`src/rtl/apb_bridge_master.sv`:
```
// APB3 initiator: one valid/ready command at a time becomes a SETUP/ACCESS transfer,
// and completion is signalled by a one-cycle response pulse. Define APB_TIMEOUT_EN to enable the ACCESS timeout.
module apb_bridge_master #(
  parameter int AMBA_ADDR_WIDTH = 20,
  parameter int AMBA_WORD       = 32,
  parameter int TIMEOUT_CYCLES  = 16
) (
  input  logic                       clk,
  input  logic                       rst,
  input  logic                       cmd_valid,
  output logic                       cmd_ready,
  input  logic                       cmd_write,
  input  logic [AMBA_ADDR_WIDTH-1:0] cmd_addr,
  input  logic [AMBA_WORD-1:0]       cmd_wdata,
  output logic                       rsp_valid,
  output logic [AMBA_WORD-1:0]       rsp_rdata,
  output logic                       rsp_timeout,
  output logic [AMBA_ADDR_WIDTH-1:0] PADDR,
  output logic [AMBA_WORD-1:0]       PWDATA,
  output logic                       PWRITE,
  output logic                       PSEL,
  output logic                       PENABLE,
  input  logic [AMBA_WORD-1:0]       PRDATA,
  input  logic                       PREADY
);

  typedef enum logic [1:0] {IDLE, SETUP, ACCESS} state_t;

  state_t state;

  if (TIMEOUT_CYCLES < 2) begin : g_bad_timeout
    $error("apb_bridge_master: TIMEOUT_CYCLES must be at least 2");
  end

  // Ready is combinational so a new command can be taken in the same cycle as rsp_valid.
  assign cmd_ready = (state == IDLE) && !rst;

`ifdef APB_TIMEOUT_EN
  localparam int                CNT_W     = $clog2(TIMEOUT_CYCLES + 1);
  localparam logic [CNT_W-1:0]  LAST_WAIT = CNT_W'(TIMEOUT_CYCLES - 1);

  logic [CNT_W-1:0] wait_cnt;
`else
  assign rsp_timeout = 1'b0;
`endif

  // NOTE: all state is updated with non-blocking assignments so every register samples pre-edge values.
  always_ff @(posedge clk) begin
    if (rst) begin
      state     <= IDLE;
      PSEL      <= 1'b0;
      PENABLE   <= 1'b0;
      PWRITE    <= 1'b0;
      PADDR     <= '0;
      PWDATA    <= '0;
      rsp_valid <= 1'b0;
      rsp_rdata <= '0;
`ifdef APB_TIMEOUT_EN
      rsp_timeout <= 1'b0;
      wait_cnt    <= '0;
`endif
    end else begin
      rsp_valid <= 1'b0;
`ifdef APB_TIMEOUT_EN
      rsp_timeout <= 1'b0;
`endif
      unique case (state)
        IDLE: begin
          if (cmd_valid) begin
            PWRITE <= cmd_write;
            PADDR  <= cmd_addr;
            PWDATA <= cmd_wdata;
            PSEL   <= 1'b1;
            state  <= SETUP;
`ifdef APB_TIMEOUT_EN
            wait_cnt <= '0;
`endif
          end
        end
        SETUP: begin
          PENABLE <= 1'b1;
          state   <= ACCESS;
        end
        ACCESS: begin
          if (PREADY) begin
            rsp_valid <= 1'b1;
            rsp_rdata <= PWRITE ? '0 : PRDATA;
            PSEL      <= 1'b0;
            PENABLE   <= 1'b0;
            state     <= IDLE;
          end
`ifdef APB_TIMEOUT_EN
          else begin
            wait_cnt <= wait_cnt + 1'b1;
            // wait_cnt counts earlier stalled cycles, so this is the last allowed one.
            if (wait_cnt == LAST_WAIT) begin
              rsp_valid   <= 1'b1;
              rsp_timeout <= 1'b1;
              rsp_rdata   <= '0;
              PSEL        <= 1'b0;
              PENABLE     <= 1'b0;
              state       <= IDLE;
            end
          end
`endif
        end
        default: state <= IDLE;
      endcase
    end
  end

endmodule

```
`config.mk`:
```
export PLATFORM = ihp-sg13g2
export DESIGN_NAME = apb_bridge_master
export DESIGN_NICKNAME = d
export VERILOG_FILES = /design/src/rtl/apb_bridge_master.sv
export SDC_FILE = /design/constraint.sdc
export NUM_CORES = 1
export LEC_CHECK = 0
export ABC_CLOCK_PERIOD_IN_PS = 2000
export BUFFER_PORTS_ARGS = -buffer_cell sg13g2_buf_1
export CORE_ASPECT_RATIO = 1.75
export CORE_UTILIZATION = 30
export CTS_CLUSTER_DIAMETER = 150
export DETAILED_ROUTE_END_ITERATION = 10
export RECOVER_POWER = 100
export SETUP_SLACK_MARGIN = 0.5
export SLEW_MARGIN = 20
export SYNTH_ARGS = -nofsm -noshare
export SYNTH_HDL_FRONTEND = slang
export SYNTH_SLANG_ARGS = --single-unit
```
`constraint.sdc`:
```
create_clock -name clk -period 2 [get_ports clk]
set_input_delay 0.3 -clock clk [delete_from_list [all_inputs] [get_ports clk]]
set_output_delay 0.3 -clock clk [all_outputs]
set_load 0.01 [all_outputs]
```
### Word-level counts from Yosys, hierarchy flattened

Index checks and enable logic that the tools add are counted.
Widths: inputs -> output; s select.

| word-level totals | value |
|---|---|
| logic and storage cells | 33 |
| memories kept | 0 |
| ROM bits | 0 |
| latch bits | 0 |
| bits in writable memories | 0 |
| input port bits | 89 |
| flip-flop bits (word level) | 90 |

| cells by class | value |
|---|---|
| mux-type cells | 9 |
| div/mod/pow operators | 0 |
| shifts and indexed selects | 0 |
| bitwise operators | 1 |
| add/sub/neg operators | 0 |
| multipliers | 0 |
| eq/ne operators | 4 |
| order comparisons | 0 |
| reduce and logical (&&, ||, !) cells | 11 |

Operator list:

| operator | count |
|---|---|
| $mux 32 | 1 |
| $reduce_and 2->1 | 4 |
| $pmux 2 s3 | 1 |
| $mux 2 | 2 |
| $ne 2x2->1 const B | 2 |
| $pmux 1 s2 | 2 |
| $reduce_bool 2->1 | 2 |
| $mux 1 | 3 |
| $reduce_and 3->1 | 1 |
| $eq 2x1->1 const B | 1 |
| $eq 2x2->1 const B | 1 |
| $logic_not 2->1 | 1 |
| $reduce_or 2->1 | 1 |
| $logic_and 1x1->1 | 1 |
| $logic_not 1->1 | 1 |
| $not 1->1 | 1 |

### Longest topological paths before layout

Gate-level depths: netlist of run 1.

| logic depth | value |
|---|---|
| depth after elaboration | 3 |
| depth in mapped cells | 5 |

### Worst setup path before layout of run 1

No wires, ideal clock.

| path | value |
|---|---|
| kind | in2out |
| start | input rst |
| end | output cmd_ready |
| setup slack | 1.075 ns |
| cell stages on the path | 3 |
| arrival | 0.625 ns |
| cell sequence | buf_2 -> buf_2 -> nor3_1 |

| between the ends | value |
|---|---|
| word-level cells in the longest chain between the ends | 2 |

RTL lines:

| item | line | source |
|---|---|---|
| start: declaration | 9 | `input logic rst,` |
| $logic_not 1->1 | 36 | `assign cmd_ready = (state == IDLE) && !rst;` |
| $logic_and 1x1->1 | 36 |  |
| end: declaration | 11 | `output logic cmd_ready,` |

No other way between the ends.

### Worst setup path in the final report of run 1

| path | value |
|---|---|
| start | register state[0] |
| end | register PWDATA[10] |

| between the ends | value |
|---|---|
| word-level cells in the longest chain between the ends | 2 |

RTL lines:

| item | line | source |
|---|---|---|
| start: declaration | 29 | `state_t state;` |
| start signal: assignment | 50 | `state <= IDLE;` |
| start signal: assignment | 74 | `state <= SETUP;` |
| start signal: assignment | 82 | `state <= ACCESS;` |
| $logic_not 2->1 | 67 | `unique case (state)` |
| $reduce_and 2->1 (no source line) | n/a |  |
| end signal: assignment | 72 | `PWDATA <= cmd_wdata;` |
| end: declaration | 19 | `output logic [AMBA_WORD-1:0] PWDATA,` |

No other way between the ends.
A chain may end at the register's enable or synchronous reset.

==> impl.org, run 1 <==
** Job
- Across the run, the number of max-cap violations was 0.

** Cells and area
- Compared with the post-synthesis result, the final layout area differs by 34.2%.
- The library cell used most frequently in the layout, excluding fill and tap cells, is sg13g2_buf_1.
- Fraction of layout cells with a size suffix above 1 :: 2.85%
- Fill cells :: 1,641
- 0 antenna diodes ended up in the layout.
- Share of the core filled with cells in the final layout :: 41.2%
- The final layout contains 821 nets.
- Leaving out fill and tap cells, the most frequent cells in the layout are 226 x sg13g2_buf_1, 136 x sg13g2_nor2b_1, 90 x sg13g2_dfrbpq_1, 90 x sg13g2_tiehi, 53 x sg13g2_mux2_1.

** Global routing
- The number of global-route vias before repair is 3,752.
- The total overflow left after global routing is 0.
- Total routing resource utilization after global routing :: 5.82%
- The first global-routing pass estimated 25,600 um of wire.
- The initial antenna violation count came to 0.
- Entering global routing, the biggest net connects 17 pins.

** Critical path
- The cell that appears most often on the critical path is sg13g2_buf_1.
- Critical path startpoint category :: register
- Data arrival at the endpoint of the critical path :: 1.55 ns
- Critical Path, Cell by Cell :: nor2_1, and2_1, buf_1, buf_1, mux2_1
- Worst Path Max Fanout :: 8
- At the worst endpoint, the required time is 2.18 ns.
- The slowest stage of the critical path belongs to the cell sg13g2_buf_1.
- The worst setup path is of the reg -> reg kind.
- On the worst path, the slowest cell contributes a delay of 0.26 ns.
- Element type at the critical path end :: register

** Clocking
- TritonCTS built the clock tree.
- After clock tree synthesis, the clock-pin slew on the worst setup and hold paths is 0.03 ns.
- Counting every sink on the clock net gives 90.
- The longest clock path from root to sink contains 2 buffers.
- Clk Latency, worst-skew pair :: 0.30 ns
- Cts-stage hold buffer count :: 0
- Buffers inserted during clock tree synthesis total 17.
- The H-tree was split into 4 levels.
- CTS-repair resized insts :: 0
- Postcts setup bufs :: 0
- The tree is rooted in a sg13g2_buf_8.

** Die
- Vertical die dimension :: 250 um
- Tapcells inserted :: 0
- In this run the count of I/O pins placed on the die edge is 179.
- Once the floorplan was initialized, standard cells occupied 30.7% of the core.
- The die covers 39,600 sq um.
- The total area inside the core boundary comes to 25,900 sq um.
- Width of the chip :: 158 um
- Core Rows :: 56

** Power and ir drop
- In this run the power density over the cells is 446 nW/um^2.
- Static leakage :: 999 nW
- Max VDD drop :: 11,000 uV

** Synthesis
- Mapped Cells :: 428
- Summed over its instances, the top area cell type makes up 55.4% of the synthesized netlist area.
- Area contributors post-synth :: sg13g2_dfrbpq_1 55%, sg13g2_nor2b_1 16%, sg13g2_mux2_1 12%, sg13g2_a21oi_1 3.6%, sg13g2_nand2b_1 3.5%
- For this run, the number of Yosys warnings is 1.
- The biggest area contributor in the post-synthesis netlist is sg13g2_dfrbpq_1.
- Counting distinct cell types in the post-synthesis netlist gives 20.
- Post-synthesis sequential area ratio :: 55.4%
- Netlist Area Pre-Place :: 7960 sq um
- Number of register bits inferred by synthesis :: 90
- After synthesis, the mean cell area works out to 18.6 sq um.

** STA
- Based on the critical path, the design can be clocked at up to 731 MHz.
- Number of max-fanout violations in the final report :: 1
- At the pin with the least slew margin, the transition time is 0.252 ns.
- Final period demand of the worst path :: 1.37 ns
- On the final layout, the worst clock skew is 0.00487 ns.
- Final worst slack :: 0.632 ns
- Setup repair after global routing left no endpoint under its margin.
- The final number of max-transition violations came to 0.
- Share of the clock period used by the worst path after layout :: 68.4%
- Headroom to the max-slew limit came out at 89.9%.
- Setup TNS Final :: 0 ns
- Hold violation total from the final report :: 0
- Final setup vio count :: 0

** Placed design
- Count of buffers inserted at the top-level ports :: 177
- Once detailed placement completed, the half-perimeter wirelength came to 14,100 um.
- Routability congestion estimate :: 0.532
- Prior to clock tree synthesis, the placed netlist has a worst setup slack of 0.601 ns.

** Route
- Number of vias in the routed layout :: 3,453
- Dividing the detail-routed via count by the number of cells gives 4.69.
- Number of nets with antenna violations after detailed routing :: 0
- Total wirelength of the detailed-routed design :: 17,500 um
- The first detailed-routing pass ran for 4 iterations.
- The first routing iteration left 133 violations.
- In the routed design, unresolved DRC markers number 0.
- Dividing the detail-routed wire length by the instance count gives 23.7 um.

** Worst hold path
- The worst hold path belongs to the class in -> reg.

** Run status
- The run finished, with violations left.
- Violated checks :: max-fanout violations
[kinds of logic (layout without fill, tap and decap cells)]
group           after synthesis  after routing  share of synthesized area [%]
compound gates               37             37                           4.24
other cells                   2             91                          0.182
buf+inv                      36            255                           4.90
simple gates                210            210                           23.2
flops                        90             90                           55.4
mux                          53             53                           12.1
[state kept, by name, summed over array words and instances, names as in the netlist]
name / count
rsp_valid: 1
PADDR: 20
PWRITE: 1
PSEL: 1
state: 2
rsp_rdata: 32
PENABLE: 1
PWDATA: 32
[critical path: cells and delay by family, from the launching register on]
kind / cells / cell delay [ns]
buf+inv: 2 / 0.48
flops: 1 / 0.23
mux: 1 / 0.21
simple gates: 2 / 0.33
[Yosys cell counts]
library cell,number
sg13g2_dfrbpq_1,90
sg13g2_a21oi_1,32
sg13g2_nand3_1,2
sg13g2_nand2b_1,31
sg13g2_buf_4,2
sg13g2_tielo,1
sg13g2_nor3_1,1
sg13g2_and2_1,2
sg13g2_buf_1,15
sg13g2_inv_1,2
sg13g2_tiehi,1
sg13g2_nand3b_1,2
sg13g2_o21ai_1,4
sg13g2_buf_2,11
sg13g2_mux2_1,53
sg13g2_buf_8,6
sg13g2_a22oi_1,1
sg13g2_nor2_1,4
sg13g2_nand2_1,32
sg13g2_nor2b_1,136
[cell type report]
| class | count | area (sq um) | share of cell area, % |
|---|---|---|---|
| sequential | 90 | 4410 | 41.3 |
| inverter | 2 | 10.9 | 0.102 |
| tie | 91 | 660 | 6.18 |
| clock buffer | 17 | 749 | 7.01 |
| clock inverter | 6 | 32.7 | 0.306 |
| multi-input combinational | 300 | 3150 | 29.4 |
| timing repair buffer | 230 | 1680 | 15.7 |
[per-stage QoR]
stage               hold slack, ns  instance area [sq um]  total power, mW  std cells
finish                       0.190                  10700             4.77        736
floorplan                    0.292                   8610             2.87        517
global route                 0.160                  10700             4.95        736
global placement             0.278                   9910             2.99        713
CTS                          0.165                  10700             4.83        736
detailed placement           0.284                   9910             3.00        713
[power breakdown]
| part | internal (mW) | switching, mW | total [mW] |
|---|---|---|---|
| clock network | 1.21 | 0.596 | 1.80 |
| logic | 0.206 | 0.182 | 0.388 |
| registers | 2.55 | 0.0288 | 2.58 |
[routing by layer]
layer | wire (um) | up-vias | track usage [%]
Metal1 | - | 1966 | -
Metal2 | 8790 | 1472 | 13.6
Metal3 | 8630 | 15 | 9.99
Metal4 | 42 | 0 | 0
Metal5 | 0 | - | 0
[final timing paths]
check / start / end / slack, ns / depth (start not counted)
setup / recovery: state[0] / PWDATA[10] / 0.63 / 5
hold / removal: PRDATA[30] / rsp_rdata[30] / 0.19 / 3
setup reg to reg: state[0] / PWDATA[10] / 0.63 / 5
hold reg to reg: rsp_rdata[17] / rsp_rdata[17] / 0.29 / 2
Power figures use the tool's default switching activity.
==> run 2, diff against run 1 <==
ABC_CLOCK_PERIOD_IN_PS = 1200   (was 2000)
clock period = 1.2 ns   (was 2 ns; I/O delays follow)
==> run 2 against run 1 <==
  * The run still ends with max-fanout violations unresolved
  * Wire length increased by 11%
  * Critical path depth grew 1
  * Die area stayed put
  * Flip-flop and latch count did not move
  * Power is 75% higher
  * Sequential share of layout area shrank 6.6 points
  * Clock power increased by 72%
  * Count of clock-buffer cells in the layout grew 9
==> impl.org, run 2 (synthesis gave the netlist of run 1 again) <==
** STA
- Peak clock frequency supported by timing :: 975 MHz
- For the pin with the worst max-slew slack, the measured transition is 0.193 ns.
- Setup TNS Final :: 0 ns
- Final period demand of the worst path :: 1.03 ns
- The hold violation total from the final report came to 0.
- Clock skew on the completed layout was measured at 0.00580 ns.
- Measured against its own limit, the worst slew margin works out to 92.3%.
- Final setup vio count :: 0
- The final number of max-transition violations came to 0.
- Number of max-fanout violations in the final report :: 1
- Share of the clock period used by the worst path after layout :: 85.5%
- RSZ-0062 raised after global routing :: yes

** Cells and area
- In the final layout, the multi-input gates occupy 3250 sq um.
- Most used cells in the layout excluding fill and tap cells :: 269 x sg13g2_buf_1, 136 x sg13g2_nor2b_1, 90 x sg13g2_tiehi
- Registers with the most flip-flops :: PWDATA (32), rsp_rdata (32), PADDR (20)
- Fill cells :: 1,529
- From synthesis to final layout, the design area changed by 60.2%.
- For this run, the post-layout net count is 914.
- Share of the core filled with cells in the final layout :: 49.2%
- Fraction of layout cells with a size suffix above 1 :: 13.0%
- Non-filler cells in the finished layout :: 838
- After routing the design area is 12,800 sq um.
- Ant. Diodes :: 0
- Registers take 4420 sq um.
- The library cell used most frequently in the layout, excluding fill and tap cells, is sg13g2_buf_1.

** Worst hold path
- Classification of the worst-slack hold path :: in -> reg
- Endpoint of the worst hold path :: rsp_rdata[31]
- Number of stages on the worst hold path :: 3
- Startpoint of the tightest hold check path :: PRDATA[31]

** Critical path
- On the critical path, the stage with the largest delay is an instance of sg13g2_dfrbpq_1.
- Type of the worst setup path :: reg -> reg
- The most numerous cell type found on the critical path is sg13g2_buf_1.
- Critical path startpoint category :: register
- The worst setup path is captured at a register.
- Setup slack on the worst flop-to-flop path :: 0.17 ns
- For the worst flop-to-flop path, the logic depth is 6.
- CP peak stage delay :: 0.20 ns
- The worst register-to-register path begins at state[0].
- Data required time at the worst endpoint :: 1.38 ns
- The signal on the critical path passes through nor2_1, and2_1, buf_1, buf_8, buf_1, mux2_1.
- In this run the worst path has a maximum fanout of 4.
- In this run the worst setup path begins at state[0].
- Number of buffer and inverter instances along the worst setup path :: 3
- Data arrives at the worst endpoint at 1.20 ns.
- Capture point of the worst reg-to-reg path :: PWDATA[20]
- Cell class contributing the biggest share of worst-path delay :: buffers and inverters

** Route
- Total wirelength of the detailed-routed design :: 19,300 um
- Before antenna repair, the detailed router went through 4 iterations.
- Final routed DRC violation total :: 0
- In the routed layout, each cell is associated on average with a via count of 4.58.
- Final routed wire length divided by cell count :: 23.1 um
- Number of DRC violations after detailed-routing iteration 0 :: 138
- Number of vias in the routed layout :: 3,834
- The count of nets left with antenna violations once routing finished came out at 0.

** Die
- 179 I/O pins were placed.
- After floorplanning, the core was sized to cover 25,900 sq um.
- During tapcell insertion the tool placed 0 well taps.
- Core Rows :: 56
- Floorplan die area :: 39,600 sq um
- For this configuration, the core starts out at a cell density of 30.7%.
- The floorplan step set the die width to 158 um.
- Vertical die dimension :: 250 um

** Job
- Count of max-cap constraint violations :: 0

** Placed design
- Once placement finished, the instance area stood at 10,100 sq um.
- Number of placed instances with taps included :: 720
- Routability congestion estimate :: 0.559
- Count of buffers inserted at the top-level ports :: 177
- Detailed placement ended at an HPWL of 14,200 um.

** Clocking
- Number of sinks handled by clock tree synthesis :: 90
- TritonCTS buffer count :: 17
- Clock tree root buffer cell :: sg13g2_buf_8
- CTS H-tree depth :: 4
- Maximum root-to-sink buffer count :: 2
- Clock transition at the register clock pins on the worst setup and hold paths after CTS :: 0.03 ns
- The clock reaches the later pin of the worst-skew pair after 0.30 ns.
- TritonCTS built the clock tree.
- Cts-stage hold buffer count :: 0

** Global routing
- Number of global-route vias before repair :: 4,089
- Total routing resource utilization after global routing :: 6.38%
- Global-route wire length before repair :: 28,300 um
- Total gr overflow :: 0
- Antenna violations before repair :: 0
- Pin count of the biggest net entering global routing :: 17

** Power and ir drop
- Static leakage :: 917 nW
- Overall power consumption after layout is estimated at 8.36 mW.
- Max VDD drop :: 10,500 uV
- In this run the power density over the cells is 655 nW/um^2.

** Run status
- The final reports fail on max-fanout violations.
- Run status :: finished with violations
-- run 2: repair_timing --
action                     in CTS  in global routing
setup buffers                  71                 15
resized for setup             197                 70
pin swaps                      21                  9
setup endpoints to repair     177                177
-- run 2: layout make-up --
| class | instances | share of cell area [%] |
|---|---|---|
| clock buffer | 26 | 6.39 |
| clock inverter | 6 | 0.256 |
| inverter | 2 | 0.0853 |
| multi-input combinational | 300 | 25.5 |
| sequential | 90 | 34.6 |
| tie | 91 | 5.18 |
| timing repair buffer | 323 | 28.0 |
-- run 2: stage by stage --
stage          hold WS, ns  worst slack, ns
6_report            0.0745            0.174
3_5_place_dp         0.283           0.0514
4_1_cts             0.0522            0.275
2_1_floorplan        0.281            0.398
3_3_place_gp         0.278            0.146
5_1_grt             0.0516            0.113
-- run 2: power by group --
| part | internal, mW | total, mW | switching (mW) |
|---|---|---|---|
| Combinational | 0.597 | 0.957 | 0.360 |
| Sequential | 4.25 | 4.31 | 0.0578 |
| Clock | 2.09 | 3.09 | 0.992 |
| Total | 6.94 | 8.36 | 1.41 |
-- run 2: worst max-delay path by stage --
stage                     slack [ns]  cells after the start         end
after floorplan                 0.40                      5    PADDR[0]
after global placement          0.15                      5  PWDATA[19]
after detailed placement        0.05                      6  PWDATA[28]
after CTS                       0.28                      6  PWDATA[23]
after global routing            0.11                      6  PWDATA[20]
final                           0.17                      6  PWDATA[20]
-- run 2: layer usage --
layer,routed length [um],global-route usage [%],vias to the layer above,share of wire (%)
Metal1,-,-,2169,-
Metal4,72,0,0,0.37
Metal3,8570,10.1,23,44
Metal2,10700,15.9,1642,55
Metal5,0,0,-,0
-- run 2: tightest hold or removal path, stage by stage --
cell and delay [ns]:
sg13g2_buf_1 0.06, sg13g2_nand2_1 0.04, sg13g2_o21ai_1 0.05
==> run 3, diff against run 2 <==
SETUP_SLACK_MARGIN = 0.1   (was 0.5)
==> run 3 against run 2 <==
  * The run still ends with max-fanout violations unresolved
  * Sequential share of layout area rose by 6.1 points
  * Register-to-register slack barely moved
  * Power fell by 5.1%
  * Wire length fell by 11%
  * Count of clock-buffer cells in the layout fell by 9
  * Die area did not move
  * Utilization fell by 7.4 points
  * Cell count fell by 11%
  * Combinational power fell by 29%
  * Critical endpoint is now PWDATA[7]
  * Largest cell class unchanged
  * Largest power group unchanged
==> impl.org, run 3 (synthesis gave the netlist of run 1 again) <==
** Route
- Number of DRC violations after detailed-routing iteration 0 :: 131
- Once detail routing completed, the nets flagged for antenna violations numbered 0.
- The routed design has 17,200 um of wire.
- Per-cell via count in the routed design :: 4.68
- Final routed DRC violation total :: 0
- After detailed routing, the average wire length per cell comes to 23.1 um.
- Number of vias in the routed layout :: 3,474
- Number of detailed-route iterations in the first pass :: 4

** Cells and area
- Registers with the most flip-flops :: PWDATA (32), rsp_rdata (32), PADDR (20)
- Most used cells in the layout excluding fill and tap cells :: 221 x sg13g2_buf_1, 136 x sg13g2_nor2b_1, 90 x sg13g2_dfrbpq_1, 90 x sg13g2_tiehi, 53 x sg13g2_mux2_1
- Number of nets in the final layout :: 827
- Of the cells placed in the final design, the portion with a size suffix greater than 1 is 4.31%.
- Layout Cell Area excl Fill :: 10,800 sq um
- Leaving out fill and tap cells, the most frequent cell in the layout is sg13g2_buf_1.
- Relative to the synthesized area, the layout overhead comes to 36.0%.
- In the final layout, flip-flops and latches occupy 4410 sq um.
- Area of the multi-input gates :: 3150 sq um
- Ant. Diodes :: 0
- Counting the fill cells in the layout gives 1,632.
- Non-filler cells in the finished layout :: 742

** Critical path
- At the worst endpoint, the required time is 1.38 ns.
- The largest individual stage delay along the critical path comes from the cell sg13g2_dfrbpq_1.
- STA classifies the critical path endpoint as a register.
- The worst register-to-register path has a setup slack of 0.17 ns.
- Reg2reg path depth :: 5
- Startpoint of the most critical register-to-register path :: state[0]
- On the worst path, the slowest cell contributes a delay of 0.22 ns.
- Data arrival at the endpoint of the critical path :: 1.21 ns
- Walking the worst path, the cells encountered are nor2_1, and2_1, buf_8, buf_1, mux2_1.
- The critical path is of the reg -> reg type.
- The worst register-to-register path ends at PWDATA[7].
- Worst Path Max Fanout :: 7
- Cell class contributing the biggest share of worst-path delay :: simple AND/OR/NAND/NOR gates
- Together, buffers and inverters on the worst path number 2.
- The worst setup path is launched from a register.

** Die
- Floorplan die area :: 39,600 sq um
- Core Rows :: 56
- Effective utilization at floorplan :: 30.7%
- Width of the chip :: 158 um
- 179 I/O pins were placed.
- Standard cell core area :: 25,900 sq um
- Tapcells inserted :: 0
- Vertical die dimension :: 250 um

** Clocking
- Clock tree root buffer cell :: sg13g2_buf_8
- In this run the post-CTS setup repair buffer count came out at 0.
- CTS H-tree depth :: 4
- Buffers inserted to repair hold after CTS numbered 0.
- Number of sinks handled by clock tree synthesis :: 90
- TritonCTS created 17 clock buffers.
- The clock passes through at most 2 buffers.
- Clk Latency, worst-skew pair :: 0.29 ns
- Clock transition at the register clock pins on the worst setup and hold paths after CTS :: 0.03 ns
- The number of gates resized after CTS was 0.
- TritonCTS clock tree :: done

** Run status
- The flow ran to the end, but the final reports show violations.
- Violated checks :: max-fanout violations

** STA
- Peak clock frequency supported by timing :: 968 MHz
- Worst rel slew slack :: 92.3%
- The worst path meets setup with 0.167 ns of slack.
- Final period demand of the worst path :: 1.03 ns
- Dividing the final minimum period by the clock period gives 86.1%.
- Setup repair after global routing left no endpoint under its margin.
- Hold violation total from the final report :: 0
- Number of pins exceeding their max-slew limit in the final report :: 0
- Setup TNS Final :: 0 ns
- Number of max-fanout violations in the final report :: 1
- Worst clock skew :: 0.00458 ns
- Final setup vio count :: 0
- For the pin with the worst max-slew slack, the measured transition is 0.192 ns.

** Power and ir drop
- Across the VDD grid, the largest voltage drop is 15,100 uV.
- P_sw :: 1.30 mW
- The share of total power dissipated in combinational logic is 8.5%.
- Of the total power, the clock network draws 37.3%.
- Static leakage :: 992 nW
- Of the total power, the share spent switching nets is 16.4%.
- Share of total power in sequential cells :: 54.2%
- Internal :: 6.63 mW
- Power per Cell Area :: 733 nW/um^2

** Global routing
- Pin count of the biggest net entering global routing :: 17
- Number of global-route vias before repair :: 3,855
- Global-route wire length before repair :: 26,200 um
- After global routing the overflow that remains totals 0.
- For this run, the total global-route usage over all layers was measured as 5.92%.
- Antenna violations before repair :: 0

** Worst hold path
- Endpoint of the worst hold path :: rsp_rdata[30]
- Startpoint of the tightest hold check path :: PRDATA[30]
- The worst hold path belongs to the class in -> reg.
- Number of stages on the worst hold path :: 3

** Placed design
- Including well taps, the total number of placed cells is 719.
- In this run the cell area measured after placement is 10,100 sq um.
- Routability congestion estimate :: 0.521
- OpenSTA, run right after detailed placement, puts the worst setup slack at 0.136 ns.
- Placed wire-length estimate after detailed placement :: 14,200 um
- Count of buffers inserted at the top-level ports :: 177

** Job
- Max-cap violations in this run came to 0.
-- run 3: cell count changes in the layout (fill, tap and decap cells not counted), moves of 8 or more --
cell            previous run  this run
sg13g2_buf_16             28        16
sg13g2_buf_1             269       221
sg13g2_a21oi_1            24        32
sg13g2_a21oi_2             8         0
sg13g2_nand2_1            18        32
sg13g2_buf_8              47         6
sg13g2_nand2_2            14         0
-- run 3: worst max-delay path by stage --
stage	startpoint	to	slack [ns]	cells past startpoint
floorplan	state[0]	PADDR[0]	0.36	5
global placement	state[0]	PADDR[8]	0.16	5
detailed placement	state[0]	PADDR[6]	0.14	5
CTS	state[0]	PADDR[8]	0.12	5
global route	state[0]	rsp_rdata[10]	0.05	5
finish	state[0]	PWDATA[7]	0.17	5
-- run 3: stage by stage --
stage	hold slack, ns	power, mW	util (%)
5_1_grt	0.0338	8.22	41.8
3_5_place_dp	0.278	5.02	38.9
6_report	0.0547	7.93	41.8
4_1_cts	0.0311	8.03	41.9
3_3_place_gp	0.277	5.02	38.9
2_1_floorplan	0.285	4.78	-
-- run 3: area by class of cell --
type | count | area share, %
Clock inverter | 6 | 0.302
Inverter | 2 | 0.101
Clock buffer | 17 | 6.92
Multi-Input combinational cell | 300 | 29.1
Timing Repair Buffer | 236 | 16.8
Tie cell | 91 | 6.10
Sequential cell | 90 | 40.7
-- run 3: worst min-delay path, stage by stage --
cell and delay [ns]:
sg13g2_buf_1 0.05, sg13g2_nand2_1 0.03, sg13g2_o21ai_1 0.05
-- run 3: power by group through the flow --
stage | clock network, mW | registers (mW) | logic (mW)
4_1_cts | 3.04 | 4.30 | 0.690
5_1_grt | 3.16 | 4.31 | 0.752
3_3_place_gp | 0 | 4.34 | 0.684
3_5_place_dp | 0 | 4.34 | 0.685
2_1_floorplan | 0 | 4.36 | 0.428
6_report | 2.96 | 4.30 | 0.675
-- run 3: metal layers --
layer / routed length (um) / track usage (%) / up-vias / share of wire [%]
Metal5: 0 / 0 / - / 0
Metal4: 78 / 0 / 0 / 0.45
Metal3: 8430 / 9.99 / 14 / 49
Metal2: 8660 / 14.0 / 1481 / 50
Metal1: - / - / 1979 / -
